==> config.mk <==
export PLATFORM = asap7
export DESIGN_NAME = alu_serial_host_flat
export DESIGN_NICKNAME = d
export VERILOG_FILES = /design/src/rtl/alu_serial_host_if.sv /design/src/rtl/alu_serial_host.sv /design/src/flat_wrapper.sv
export SDC_FILE = /design/constraint.sdc
export NUM_CORES = 1
export LEC_CHECK = 0
export ABC_CLOCK_PERIOD_IN_PS = 489
export BUFFER_PORTS_ARGS = -buffer_cell BUFx2_ASAP7_75t_R
export CORE_AREA = 1 1 8.4 6.8
export CORNER = WC
export DETAILED_ROUTE_END_ITERATION = 7
export DIE_AREA = 0 0 9.4 7.8
export GPL_TIMING_DRIVEN = 0
export MAX_ROUTING_LAYER = M5
export PLACE_DENSITY_LB_ADDON = 0.08
export REMOVE_ABC_BUFFERS = 1
export SLEW_MARGIN = 20
export SYNTH_ARGS = -nofsm -noshare
export SYNTH_HDL_FRONTEND = slang
export SYNTH_SLANG_ARGS = --single-unit
==> constraint.sdc <==
# times in ps, capacitances in fF
create_clock -name clk -period 489 [get_ports clk]
set_clock_uncertainty 15 [all_clocks]
set_input_delay 24.45 -clock clk [delete_from_list [all_inputs] [get_ports clk]]
set_output_delay 24.45 -clock clk [all_outputs]
set_load 5 [all_outputs]
==> src/rtl/alu_serial_host_if.sv <==
// Serial pin side (sdi/sdo plus status) and ALU operand/result side of alu_serial_host.
// slave is the host block's view; master is the view of whatever drives the pins and models the ALU.
interface alu_serial_host_if #(
    parameter int DATA_W = 4,
    parameter int FN_W   = 2
);
    logic              sdi;
    logic              sdi_valid;
    logic [DATA_W-1:0] x;
    logic [DATA_W-1:0] y;
    logic [FN_W-1:0]   f;
    logic [DATA_W-1:0] xy;
    logic              sdo;
    logic              sdo_valid;
    logic              busy;
    logic              overrun;
    logic              perr;

    modport slave (
        input  sdi, sdi_valid, xy,
        output x, y, f, sdo, sdo_valid, busy, overrun, perr
    );

    modport master (
        output sdi, sdi_valid, xy,
        input  x, y, f, sdo, sdo_valid, busy, overrun, perr
    );
endinterface

==> src/rtl/alu_serial_host.sv <==
// Bit-serial front end for the ALU: deserialises X/Y/F, waits for XY to settle, then serialises XY back out.
// Defining PARITY_EN appends an even-parity bit to each request frame.
module alu_serial_host #(
    parameter int DATA_W  = 4,
    parameter int FN_W    = 2,
    parameter int ALU_LAT = 0
) (
    input logic              clk,
    input logic              rst,
    alu_serial_host_if.slave bus
);
`ifdef PARITY_EN
    localparam int FRAME_W = 2 * DATA_W + FN_W + 1;
`else
    localparam int FRAME_W = 2 * DATA_W + FN_W;
`endif
    localparam int CNT_MAX0 = (FRAME_W - 1 > ALU_LAT) ? FRAME_W - 1 : ALU_LAT;
    localparam int CNT_MAX  = (CNT_MAX0 > DATA_W - 1) ? CNT_MAX0 : DATA_W - 1;
    localparam int CNT_W    = $clog2(CNT_MAX + 1);

    localparam logic [CNT_W-1:0] RX_LAST  = CNT_W'(FRAME_W - 1);
    localparam logic [CNT_W-1:0] LAT_LAST = CNT_W'(ALU_LAT);
    localparam logic [CNT_W-1:0] TX_LAST  = CNT_W'(DATA_W - 1);

    typedef enum logic [1:0] {ST_RX, ST_EXEC, ST_TX} state_e;

    state_e             state_q, state_d;
    logic [CNT_W-1:0]   cnt_q, cnt_d;
    logic [FRAME_W-2:0] frame_q, frame_d;
    logic [FRAME_W-1:0] frame_shift;
    logic [DATA_W-1:0]  x_q, x_d;
    logic [DATA_W-1:0]  y_q, y_d;
    logic [FN_W-1:0]    f_q, f_d;
    logic [DATA_W-1:0]  res_q, res_d;
    logic               overrun_q, overrun_d;
`ifdef PARITY_EN
    logic               perr_q, perr_d;
`endif

    // NOTE: every state register is written with <= so all of them update together from the old values.
    always_ff @(posedge clk) begin
        if (rst) begin
            state_q   <= ST_RX;
            cnt_q     <= '0;
            frame_q   <= '0;
            x_q       <= '0;
            y_q       <= '0;
            f_q       <= '0;
            res_q     <= '0;
            overrun_q <= 1'b0;
`ifdef PARITY_EN
            perr_q    <= 1'b0;
`endif
        end else begin
            state_q   <= state_d;
            cnt_q     <= cnt_d;
            frame_q   <= frame_d;
            x_q       <= x_d;
            y_q       <= y_d;
            f_q       <= f_d;
            res_q     <= res_d;
            overrun_q <= overrun_d;
`ifdef PARITY_EN
            perr_q    <= perr_d;
`endif
        end
    end

    // NOTE: every variable gets a hold/default value first, so no path through the case leaves one unassigned (no latches).
    always_comb begin
        state_d     = state_q;
        cnt_d       = cnt_q;
        frame_d     = frame_q;
        x_d         = x_q;
        y_d         = y_q;
        f_d         = f_q;
        res_d       = res_q;
        overrun_d   = 1'b0;
`ifdef PARITY_EN
        perr_d      = 1'b0;
`endif
        // Bits arrive LSB first, so the newest bit enters at the top; on the last bit this is the whole frame.
        frame_shift = {bus.sdi, frame_q};

        unique case (state_q)
            ST_RX: begin
                if (bus.sdi_valid) begin
                    frame_d = frame_shift[FRAME_W-1:1];
                    if (cnt_q == RX_LAST) begin
                        cnt_d = '0;
`ifdef PARITY_EN
                        if (^frame_shift) begin
                            perr_d = 1'b1;
                        end else begin
                            x_d     = frame_shift[DATA_W-1:0];
                            y_d     = frame_shift[2*DATA_W-1:DATA_W];
                            f_d     = frame_shift[2*DATA_W+FN_W-1:2*DATA_W];
                            state_d = ST_EXEC;
                        end
`else
                        x_d     = frame_shift[DATA_W-1:0];
                        y_d     = frame_shift[2*DATA_W-1:DATA_W];
                        f_d     = frame_shift[2*DATA_W+FN_W-1:2*DATA_W];
                        state_d = ST_EXEC;
`endif
                    end else begin
                        cnt_d = cnt_q + CNT_W'(1);
                    end
                end
            end
            ST_EXEC: begin
                overrun_d = bus.sdi_valid;
                if (cnt_q == LAT_LAST) begin
                    cnt_d   = '0;
                    res_d   = bus.xy;
                    state_d = ST_TX;
                end else begin
                    cnt_d = cnt_q + CNT_W'(1);
                end
            end
            ST_TX: begin
                overrun_d = bus.sdi_valid;
                res_d     = {1'b0, res_q[DATA_W-1:1]};
                if (cnt_q == TX_LAST) begin
                    cnt_d   = '0;
                    state_d = ST_RX;
                end else begin
                    cnt_d = cnt_q + CNT_W'(1);
                end
            end
            default: state_d = ST_RX;
        endcase
    end

    assign bus.x         = x_q;
    assign bus.y         = y_q;
    assign bus.f         = f_q;
    assign bus.sdo_valid = (state_q == ST_TX);
    assign bus.sdo       = (state_q == ST_TX) & res_q[0];
    assign bus.busy      = (state_q != ST_RX);
    assign bus.overrun   = overrun_q;
`ifdef PARITY_EN
    assign bus.perr      = perr_q;
`else
    assign bus.perr      = 1'b0;
`endif
endmodule

==> src/flat_wrapper.sv <==
// flat-port wrapper written by rule: the top's interface ports become plain ports
module alu_serial_host_flat 
#(
    parameter int DATA_W  = 4,
    parameter int FN_W    = 2,
    parameter int ALU_LAT = 0
)
  (clk, rst, bus_sdi, bus_sdi_valid, bus_xy, bus_x, bus_y, bus_f, bus_sdo, bus_sdo_valid, bus_busy, bus_overrun, bus_perr);
  alu_serial_host_if #(.DATA_W(DATA_W), .FN_W(FN_W)) bus_i ();
  input logic clk;
  input logic rst;
  input wire logic [$bits(bus_i.sdi)-1:0] bus_sdi;
  input wire logic [$bits(bus_i.sdi_valid)-1:0] bus_sdi_valid;
  input wire logic [$bits(bus_i.xy)-1:0] bus_xy;
  output wire logic [$bits(bus_i.x)-1:0] bus_x;
  output wire logic [$bits(bus_i.y)-1:0] bus_y;
  output wire logic [$bits(bus_i.f)-1:0] bus_f;
  output wire logic [$bits(bus_i.sdo)-1:0] bus_sdo;
  output wire logic [$bits(bus_i.sdo_valid)-1:0] bus_sdo_valid;
  output wire logic [$bits(bus_i.busy)-1:0] bus_busy;
  output wire logic [$bits(bus_i.overrun)-1:0] bus_overrun;
  output wire logic [$bits(bus_i.perr)-1:0] bus_perr;
  assign bus_i.sdi = bus_sdi;
  assign bus_i.sdi_valid = bus_sdi_valid;
  assign bus_i.xy = bus_xy;
  assign bus_x = bus_i.x;
  assign bus_y = bus_i.y;
  assign bus_f = bus_i.f;
  assign bus_sdo = bus_i.sdo;
  assign bus_sdo_valid = bus_i.sdo_valid;
  assign bus_busy = bus_i.busy;
  assign bus_overrun = bus_i.overrun;
  assign bus_perr = bus_i.perr;
  alu_serial_host #(.DATA_W(DATA_W), .FN_W(FN_W), .ALU_LAT(ALU_LAT)) u_core (.clk(clk), .rst(rst), .bus(bus_i));
endmodule
==> flow_summary.toml, run 1 <==
[logic_synthesis]
seq_area_frac_synth_pct = 39.1
synth.avg_cell_area_sq_um = 0.128
synth.ff_latch_count = 30
synth_warnings = 1
syn-cell-area_sq_um = 22.4
ys_types = 24
synthCells = 175

[sta]
hold_viol = 0
setup_ws_ps = 18.8
period_needed_ps = 470
tightest_slew_ps = 186
rsz0062_at_grt = "false"
clock.fmax_mhz = 2130
fin_crit_sh_pct = 96.1
slew_viol_final = 0
fin_setup_tns_ps = 0
finalSetupViolCount = 0
maxSlewHeadroom_pct = 41.9

[setup_path]
crit_type = "flop to flop"
rr_startpoint = "u_core.state_q[1]"
critPathLaunch = "u_core.state_q[1]"
required_ps = 546
cp-end-kind = "flop"
cp.arrival_ps = 527
start_kind = "flop"
worstPathMaxFanout = 16

[global_route]
grt_max_degree = 23
overflow = 0
grt_pass1_wl_um = 546
grt_pass1_vias = 1280
globalRouteTotalUtil_pct = 7.80

[finish]
diodes = 0
final_common_cell = "BUFx2"
multi_input_area_sq_um = 9.56
drive_gt1_share_pct = 40.3
final_cell_mix = "BUFx2, DFFHQNx1, INVx1"
fillers = 225
syn2layout_area_growth_pct = 6.13
area.sequential_sq_um = 8.75
nets = 188

[routing]
drc = 0
first_pass_iters = 2
vias_per_cell = 6.14
vias = 1369
drt_iter0_drc = 43
avgRoutedWirePerCell_um = 1.46
wirelength_m2_um = 143
top_layer = "M5"
ant_nets = 0
m3_length_um = 141
route.m4.wl_um = 22
drt-total-wl_um = 325

[power]
powerDensity_nw_per_um2 = 4500
p_leak_nw = 294
vdd_ir_drop_max_v = 0.00145

[floorplanning]
die_y_um = 7.80
core.rowCount = 21
dieWidth_um = 9.40
die_area_sq_um = 73.3
core_sq_um = 41.6
io_pins = 23
start_util_pct = 53.7

[clock_network]
cts_resized = 0
cts-htree-levels = 2
cts_setup_buffers = 0
tritoncts = "done"
cts_hold_buf = 10
cts_num_sinks = 30
clock_latency_ps = 74
cts_root_buf = "BUFx2"
cts.clk_slew.worst_paths_ps = 43
clock_path_buffers = 2
cts_buffers = 5

[place]
dp_slack_ps = 30.3
dp_hpwl_um = 213
port_buffers = 21
routabilityCongestion = 0.502

[status]
outcome = "completed"

[min_path]
hold_path.class = "input port to flop"
holdCritStartpoint = "bus_sdi_valid"

[job]
maxCapViolations = 0
[power breakdown]
part           internal (mW)  leakage [nW]  switching (mW)
Sequential            0.0584          78.1         0.00138
Combinational        0.00413           204         0.00435
Clock                 0.0192          11.8          0.0189
Total                 0.0817           294          0.0246
[registers in the layout, indices dropped and copies added, names as in the netlist]
register	flops
u_core.bus.x	4
u_core.state_q	2
u_core.bus.y	4
u_core.cnt_q	4
u_core.res_q	4
u_core.frame_q	9
u_core.bus.f	2
u_core.bus.overrun	1
[logic make-up (layout without fill, tap and decap cells)]
logic type             after synthesis  in the layout  share of synthesized area [%]
buffers and inverters               58             64                           17.9
AO/OA/AOI/OAI                       36             36                           20.5
AND/OR/NAND/NOR                     50             50                           22.2
other                                1              1                          0.196
flip-flops                          30             30                           39.1
[cell type report]
| type | count | area share [%] |
|---|---|---|
| Tap cell | 42 | 5.16 |
| Tie cell | 1 | 0.184 |
| Multi-Input combinational cell | 86 | 40.3 |
| Timing Repair Buffer | 32 | 9.83 |
| Clock buffer | 8 | 3.20 |
| Inverter | 24 | 4.43 |
| Sequential cell | 30 | 36.9 |
[worst paths after layout]
kind | to | slack (ps) | cells after the start
max | u_core.bus.y[1] | 19 | 4
min | u_core.bus.overrun | 18 | 3
max reg2reg | u_core.bus.y[1] | 19 | 4
min reg2reg | u_core.res_q[0] | 98 | 2
[synthesized netlist by cell type, drive strengths merged]
library cell	number	area (sq um)
BUF	34	2.95
DFFHQN	30	8.75
INV	24	1.05
OA211	21	2.45
NAND2	20	1.75
AND2	5	0.437
AND3	5	0.437
AOI21	5	0.583
OR3	5	0.437
NOR2	4	0.350
NOR3	3	0.481
OA31	3	0.656
OAI21	3	0.350
AND4	2	0.204
AOI211	2	0.350
OA21	2	0.204
OR5	2	0.233
AND5	1	0.292
NAND3	1	0.160
OR2	1	0.0875
OR4	1	0.102
TIELO	1	0.0437
[worst max-delay path: stages (launching register included)]
cell and delay, ps:
DFFHQNx1 136, AND3x1 112, AND5x2 121, NAND2x1 22
OA211x2 57
[layer usage]
layer  up-vias  GRT usage, %
M7           -             -
M6           0             -
M5           0          2.73
M4          22          2.56
M3          55          10.1
M2         727          14.2
M1         565             -
[stage by stage]
stage / std cells / power (mW) / util [%] / instance area, sq um / hold slack (ps)
3_3_place_gp: 204 / 0.0697 / 53.2 / 22.2 / 52.8
5_1_grt: 223 / 0.110 / 57.0 / 23.7 / 12.6
4_1_cts: 222 / 0.107 / 56.8 / 23.6 / 3.21
2_1_floorplan: 141 / 0.0678 / - / 19.4 / 0.772
6_report: 223 / 0.107 / 57.0 / 23.7 / 18.3
3_5_place_dp: 204 / 0.0698 / 53.2 / 22.2 / 55.4
(Power assumes the default switching activity.)
==> run 2, diff against run 1 <==
--- a/config.mk
+++ b/config.mk
@@ -5,12 +5,12 @@
 export SDC_FILE = /design/constraint.sdc
 export NUM_CORES = 1
 export LEC_CHECK = 0
-export ABC_CLOCK_PERIOD_IN_PS = 489
-export BUFFER_PORTS_ARGS = -buffer_cell BUFx2_ASAP7_75t_R
-export CORE_AREA = 1 1 8.4 6.8
+export ABC_CLOCK_PERIOD_IN_PS = 490
+export CORE_AREA = 1 1 8.2 6.6
 export CORNER = WC
 export DETAILED_ROUTE_END_ITERATION = 7
-export DIE_AREA = 0 0 9.4 7.8
+export DIE_AREA = 0 0 9.2 7.6
+export DONT_BUFFER_PORTS = 1
 export GPL_TIMING_DRIVEN = 0
 export MAX_ROUTING_LAYER = M5
 export PLACE_DENSITY_LB_ADDON = 0.08
==> constraint.sdc (replaced) <==
# times in ps, capacitances in fF
create_clock -name clk -period 490 [get_ports clk]
set_clock_uncertainty 15 [all_clocks]
set_input_delay 24.5 -clock clk [delete_from_list [all_inputs] [get_ports clk]]
set_output_delay 24.5 -clock clk [all_outputs]
set_load 5 [all_outputs]
==> flow_summary.toml, run 2 (synthesis results as in run 1) <==
[status]
outcome = "completed"

[finish]
largest_register_ffs = 9
diodes = 0
fillers = 206
area.sequential_sq_um = 8.75
top_register = "u_core.frame_q"
final_common_cell = "DFFHQNx1"
drive_gt1_share_pct = 34.5
final_cell_mix = "DFFHQNx1, INVx1, BUFx2"
syn2layout_area_growth_pct = -0.130
multi_input_area_sq_um = 9.56
nets = 173

[sta]
hold_viol = 0
fin_crit_sh_pct = 96.4
slew_viol_final = 0
maxSlewHeadroom_pct = 43.8
rsz0062_at_grt = "false"
clock.fmax_mhz = 2120
finalSetupViolCount = 0
tightest_slew_ps = 180
whs_ps = 9.43
fin_setup_tns_ps = 0
period_needed_ps = 472

[floorplanning]
core_sq_um = 38.5
core.rowCount = 20
dieWidth_um = 9.20
die_area_sq_um = 69.9
die_y_um = 7.60
start_util_pct = 58.1
io_pins = 23

[routing]
drc = 0
first_pass_iters = 4
vias = 1311
ant_nets = 0
vias_per_cell = 6.40
drt-total-wl_um = 338
avgRoutedWirePerCell_um = 1.65
drt_iter0_drc = 32

[setup_path]
r2r-end = "u_core.cnt_q[1]"
regToRegSetupSlack_ps = 18
cp-end-kind = "flop"
cpLargestDelayFamily = "simple AND/OR/NAND/NOR gates"
crit_type = "flop to flop"
crit_buf_inv = 0
slowest_stage = "DFFHQNx1"
r2r_cells = 4
required_ps = 547
rr_startpoint = "u_core.state_q[1]"
start_kind = "flop"
cp.arrival_ps = 529
cp_cell_sequence = "NAND3x1 -> OR5x1 -> OA211x2 -> OA21x2"
cpPeakStageDelay_ps = 136
worstPathMaxFanout = 11

[min_path]
hold_path_depth = 2
hold_path.class = "input port to flop"
min_to = "u_core.state_q[1]"
holdCritStartpoint = "rst"

[power]
pwr-share-seq_pct = 61.6
clkPwrFrac_pct = 30.0
p_leak_nw = 262
swShare_pct = 24.2
p_sw_mw = 0.0234
p_int_mw = 0.0733
vdd_ir_drop_max_v = 0.00104
combPwrFrac_pct = 8.4
powerDensity_nw_per_um2 = 4340

[global_route]
globalRouteTotalUtil_pct = 8.29
grt_max_degree = 23
grt_pass1_vias = 1173
grt_pass1_wl_um = 555
overflow = 0

[clock_network]
cts-htree-levels = 2
clock_path_buffers = 2
cts_num_sinks = 30
cts_root_buf = "BUFx2"
cts_buffers = 5
clock_latency_ps = 73
cts.clk_slew.worst_paths_ps = 41
tritoncts = "done"
cts_setup_buffers = 0

[place]
port_buffers = 0
routabilityCongestion = 0.541
dp_hpwl_um = 220

[job]
maxCapViolations = 0
run 2: cell types whose count changed in the layout (fill, tap and decap cells not counted):
cell,delta
BUFx10,-1
BUFx2,-14
BUFx4f,-1
run 2: per-layer routing:
metal / routed length, um / vias to the layer above / GRT usage, %
M7: 0 / - / -
M6: 0 / 0 / -
M5: 19 / 0 / 3.47
M4: 26 / 20 / 2.71
M3: 149 / 63 / 10.4
M2: 142 / 694 / 14.9
M1: - / 534 / -
run 2: area by class of cell:
cell class / count / share of cell area, %
multi-input combinational: 86 / 42.8
sequential: 30 / 39.2
timing repair buffer: 17 / 5.55
tap: 40 / 5.23
inverter: 24 / 4.70
clock buffer: 7 / 2.29
tie: 1 / 0.196
run 2: metrics by stage:
step	power (mW)	area, sq um	util [%]	instances	setup WS, ps
global placement	0.0683	20.6	53.4	181	35.5
global route	0.0999	22.3	58.0	205	5.26
detailed placement	0.0685	20.6	53.4	181	29.0
finish	0.0970	22.3	58.0	205	17.9
floorplan	0.0676	19.4	-	141	67.6
CTS	0.0974	22.3	58.0	205	18.9
run 2: worst max-delay path by stage:
| stage | endpoint | from | cells after the start |
|---|---|---|---|
| 2_1_floorplan | u_core.cnt_q[1] | u_core.state_q[1] | 4 |
| 3_3_place_gp | u_core.cnt_q[1] | u_core.state_q[1] | 4 |
| 3_5_place_dp | u_core.cnt_q[1] | u_core.state_q[1] | 4 |
| 4_1_cts | u_core.cnt_q[1] | u_core.state_q[1] | 4 |
| 5_1_grt | u_core.cnt_q[1] | u_core.state_q[1] | 4 |
| 6_report | u_core.cnt_q[1] | u_core.state_q[1] | 4 |
run 2: what timing repair did:
action                                 in CTS  in global routing
endpoints found under the hold margin      11                  0
hold buffers                               17                  0
gates resized for setup                     0                  0
run 2: power by group through the flow:
stage / logic (mW) / clock network [mW] / registers (mW)
floorplan: 0.00567 / 0 / 0.0620
global placement: 0.00621 / 0 / 0.0621
detailed placement: 0.00635 / 0 / 0.0621
CTS: 0.00811 / 0.0295 / 0.0598
global route: 0.00858 / 0.0314 / 0.0598
finish: 0.00811 / 0.0291 / 0.0597
==> run 3, diff against run 2 <==
--- a/config.mk
+++ b/config.mk
@@ -14,7 +14,6 @@
 export GPL_TIMING_DRIVEN = 0
 export MAX_ROUTING_LAYER = M5
 export PLACE_DENSITY_LB_ADDON = 0.08
-export REMOVE_ABC_BUFFERS = 1
 export SLEW_MARGIN = 20
 export SYNTH_ARGS = -nofsm -noshare
 export SYNTH_HDL_FRONTEND = slang
==> flow_summary.toml, run 3 (synthesis results as in run 1) <==
[setup_path]
slowest_stage = "DFFHQNx1"
cp-end-kind = "flop"
r2r-end = "u_core.bus.y[2]"
regToRegSetupSlack_ps = 46
start_kind = "flop"
cp_cell_sequence = "BUFx6f -> AND3x1 -> BUFx6f -> AND5x2 -> BUFx6f -> NAND2x1 -> OA211x2 -> BUFx6f"
worstSetupEndpoint = "u_core.bus.y[2]"
required_ps = 549
rr_startpoint = "u_core.state_q[0]"
cp_common_cell = "BUFx6f"
r2r_cells = 8
critPathLaunch = "u_core.state_q[0]"
crit_type = "flop to flop"
cpPeakStageDelay_ps = 87
worstPathMaxFanout = 10
cp.arrival_ps = 503

[sta]
period_needed_ps = 444
tightest_slew_ps = 104
rsz0062_at_grt = "false"
finalSetupViolCount = 0
hold_viol = 0
clock.fmax_mhz = 2250
maxSlewHeadroom_pct = 67.4
fin_crit_sh_pct = 90.6
fin_setup_tns_ps = 0
slew_viol_final = 0

[routing]
drt-total-wl_um = 340
ant_nets = 0
first_pass_iters = 2
vias_per_cell = 6.07
drc = 0
drt_iter0_drc = 13
vias = 1433
avgRoutedWirePerCell_um = 1.44

[floorplanning]
core.rowCount = 20
core_sq_um = 38.5
start_util_pct = 58.1
dieWidth_um = 9.20
die_area_sq_um = 69.9
io_pins = 23
die_y_um = 7.60

[clock_network]
cts.clk_slew.worst_paths_ps = 43
tritoncts = "done"
cts_buffers = 5
clock_path_buffers = 2
cts_resized = 0
clock_latency_ps = 73
cts_num_sinks = 30
cts-htree-levels = 2
cts_root_buf = "BUFx2"

[finish]
drive_gt1_share_pct = 44.9
nets = 203
final_cell_mix = "BUFx2, DFFHQNx1, INVx1"
largest_register_ffs = 9
fillers = 202
top_register = "u_core.frame_q"
diodes = 0
syn2layout_area_growth_pct = 12.9
final_common_cell = "BUFx2"

[power]
pwr-share-seq_pct = 55.6
swShare_pct = 22.8
total_power_mw = 0.107
p_sw_mw = 0.0245
p_int_mw = 0.0825
vdd_ir_drop_max_v = 0.00126
p_leak_nw = 342
clkPwrFrac_pct = 35.3
powerDensity_nw_per_um2 = 4250
combPwrFrac_pct = 9.1

[place]
routabilityCongestion = 0.523
dp_hpwl_um = 247
port_buffers = 0

[global_route]
grt_pass1_vias = 1291
use_m4_pct = 2.59
grt_pass1_wl_um = 579
grt_max_degree = 11
overflow = 0
globalRouteTotalUtil_pct = 8.40
m2_usage_pct = 16.0
grt.busiest_layer = "M2"
use_m3_pct = 10.9

[min_path]
hold_path.class = "input port to flop"

[status]
outcome = "completed"

[job]
maxCapViolations = 0

[logic_synthesis]
syn-num-nets = 183
[run 3: changes by cell type in the layout (fill, tap and decap cells not counted)]
cell,previous run,this run
BUFx6f,0,5
BUFx4f,0,1
BUFx2,24,47
BUFx10,0,1
BUFx8,0,1
[run 3: worst min-delay path by stage]
stage / startpoint / to / slack, ps / depth (start not counted)
final: bus_sdi / u_core.frame_q[8] / 10 / 3
after global routing: bus_sdi_valid / u_core.bus.overrun / 5 / 3
after CTS: bus_sdi / u_core.frame_q[8] / 8 / 3
after detailed placement: bus_xy[3] / u_core.res_q[3] / 26 / 2
after global placement: bus_xy[3] / u_core.res_q[3] / 25 / 2
after floorplan: bus_xy[3] / u_core.res_q[3] / 24 / 2
[run 3: final cells by class]
| cell class | count | area [sq um] | area share [%] |
|---|---|---|---|
| plain buffers | 34 | 2.95 | 11.7 |
| multi-input cells | 86 | 9.56 | 37.9 |
| inverters | 24 | 1.05 | 4.16 |
| tie cells | 1 | 0.0437 | 0.173 |
| repair buffers | 13 | 0.948 | 3.76 |
| clock buffers | 8 | 0.758 | 3.01 |
| flip-flops and latches | 30 | 8.75 | 34.7 |
| well taps | 40 | 1.17 | 4.62 |
[run 3: critical path, delay by kind of cell (launching register included)]
| kind | cells | cell delay [ps] |
|---|---|---|
| AO/OA/AOI/OAI | 1 | 56 |
| buffers and inverters | 4 | 143 |
| flip-flops | 1 | 87 |
| AND/OR/NAND/NOR | 3 | 140 |
[run 3: per-stage QoR]
step / setup slack (ps) / util (%) / hold slack, ps / instances / instance area [sq um]
after global routing: 39.2 / 65.5 / 5.45 / 236 / 25.2
final: 45.9 / 65.5 / 10.3 / 236 / 25.2
after CTS: 47.8 / 65.5 / 7.85 / 236 / 25.2
after floorplan: 71.6 / - / 24.5 / 175 / 22.4
after global placement: 53.8 / 61.1 / 25.0 / 215 / 23.5
after detailed placement: 50.3 / 61.1 / 26.0 / 215 / 23.5
[run 3: power by group through the flow]
stage          combinational, mW  clock, mW  sequential, mW
6_report                 0.00981     0.0378          0.0596
5_1_grt                   0.0103     0.0404          0.0597
4_1_cts                  0.00983     0.0384          0.0596
3_5_place_dp             0.00889          0          0.0620
3_3_place_gp             0.00879          0          0.0620
2_1_floorplan            0.00813          0          0.0619
[run 3: routing by layer]
metal	wire length [um]	up-vias
M1	-	595
M2	156	753
M3	144	67
M4	26	18
M5	12	0
M6	0	0
M7	0	-
[run 3: timing repair]
item,CTS,global route
endpoints found under the hold margin,10,0
setup buffers,0,0
hold buffers,13,0
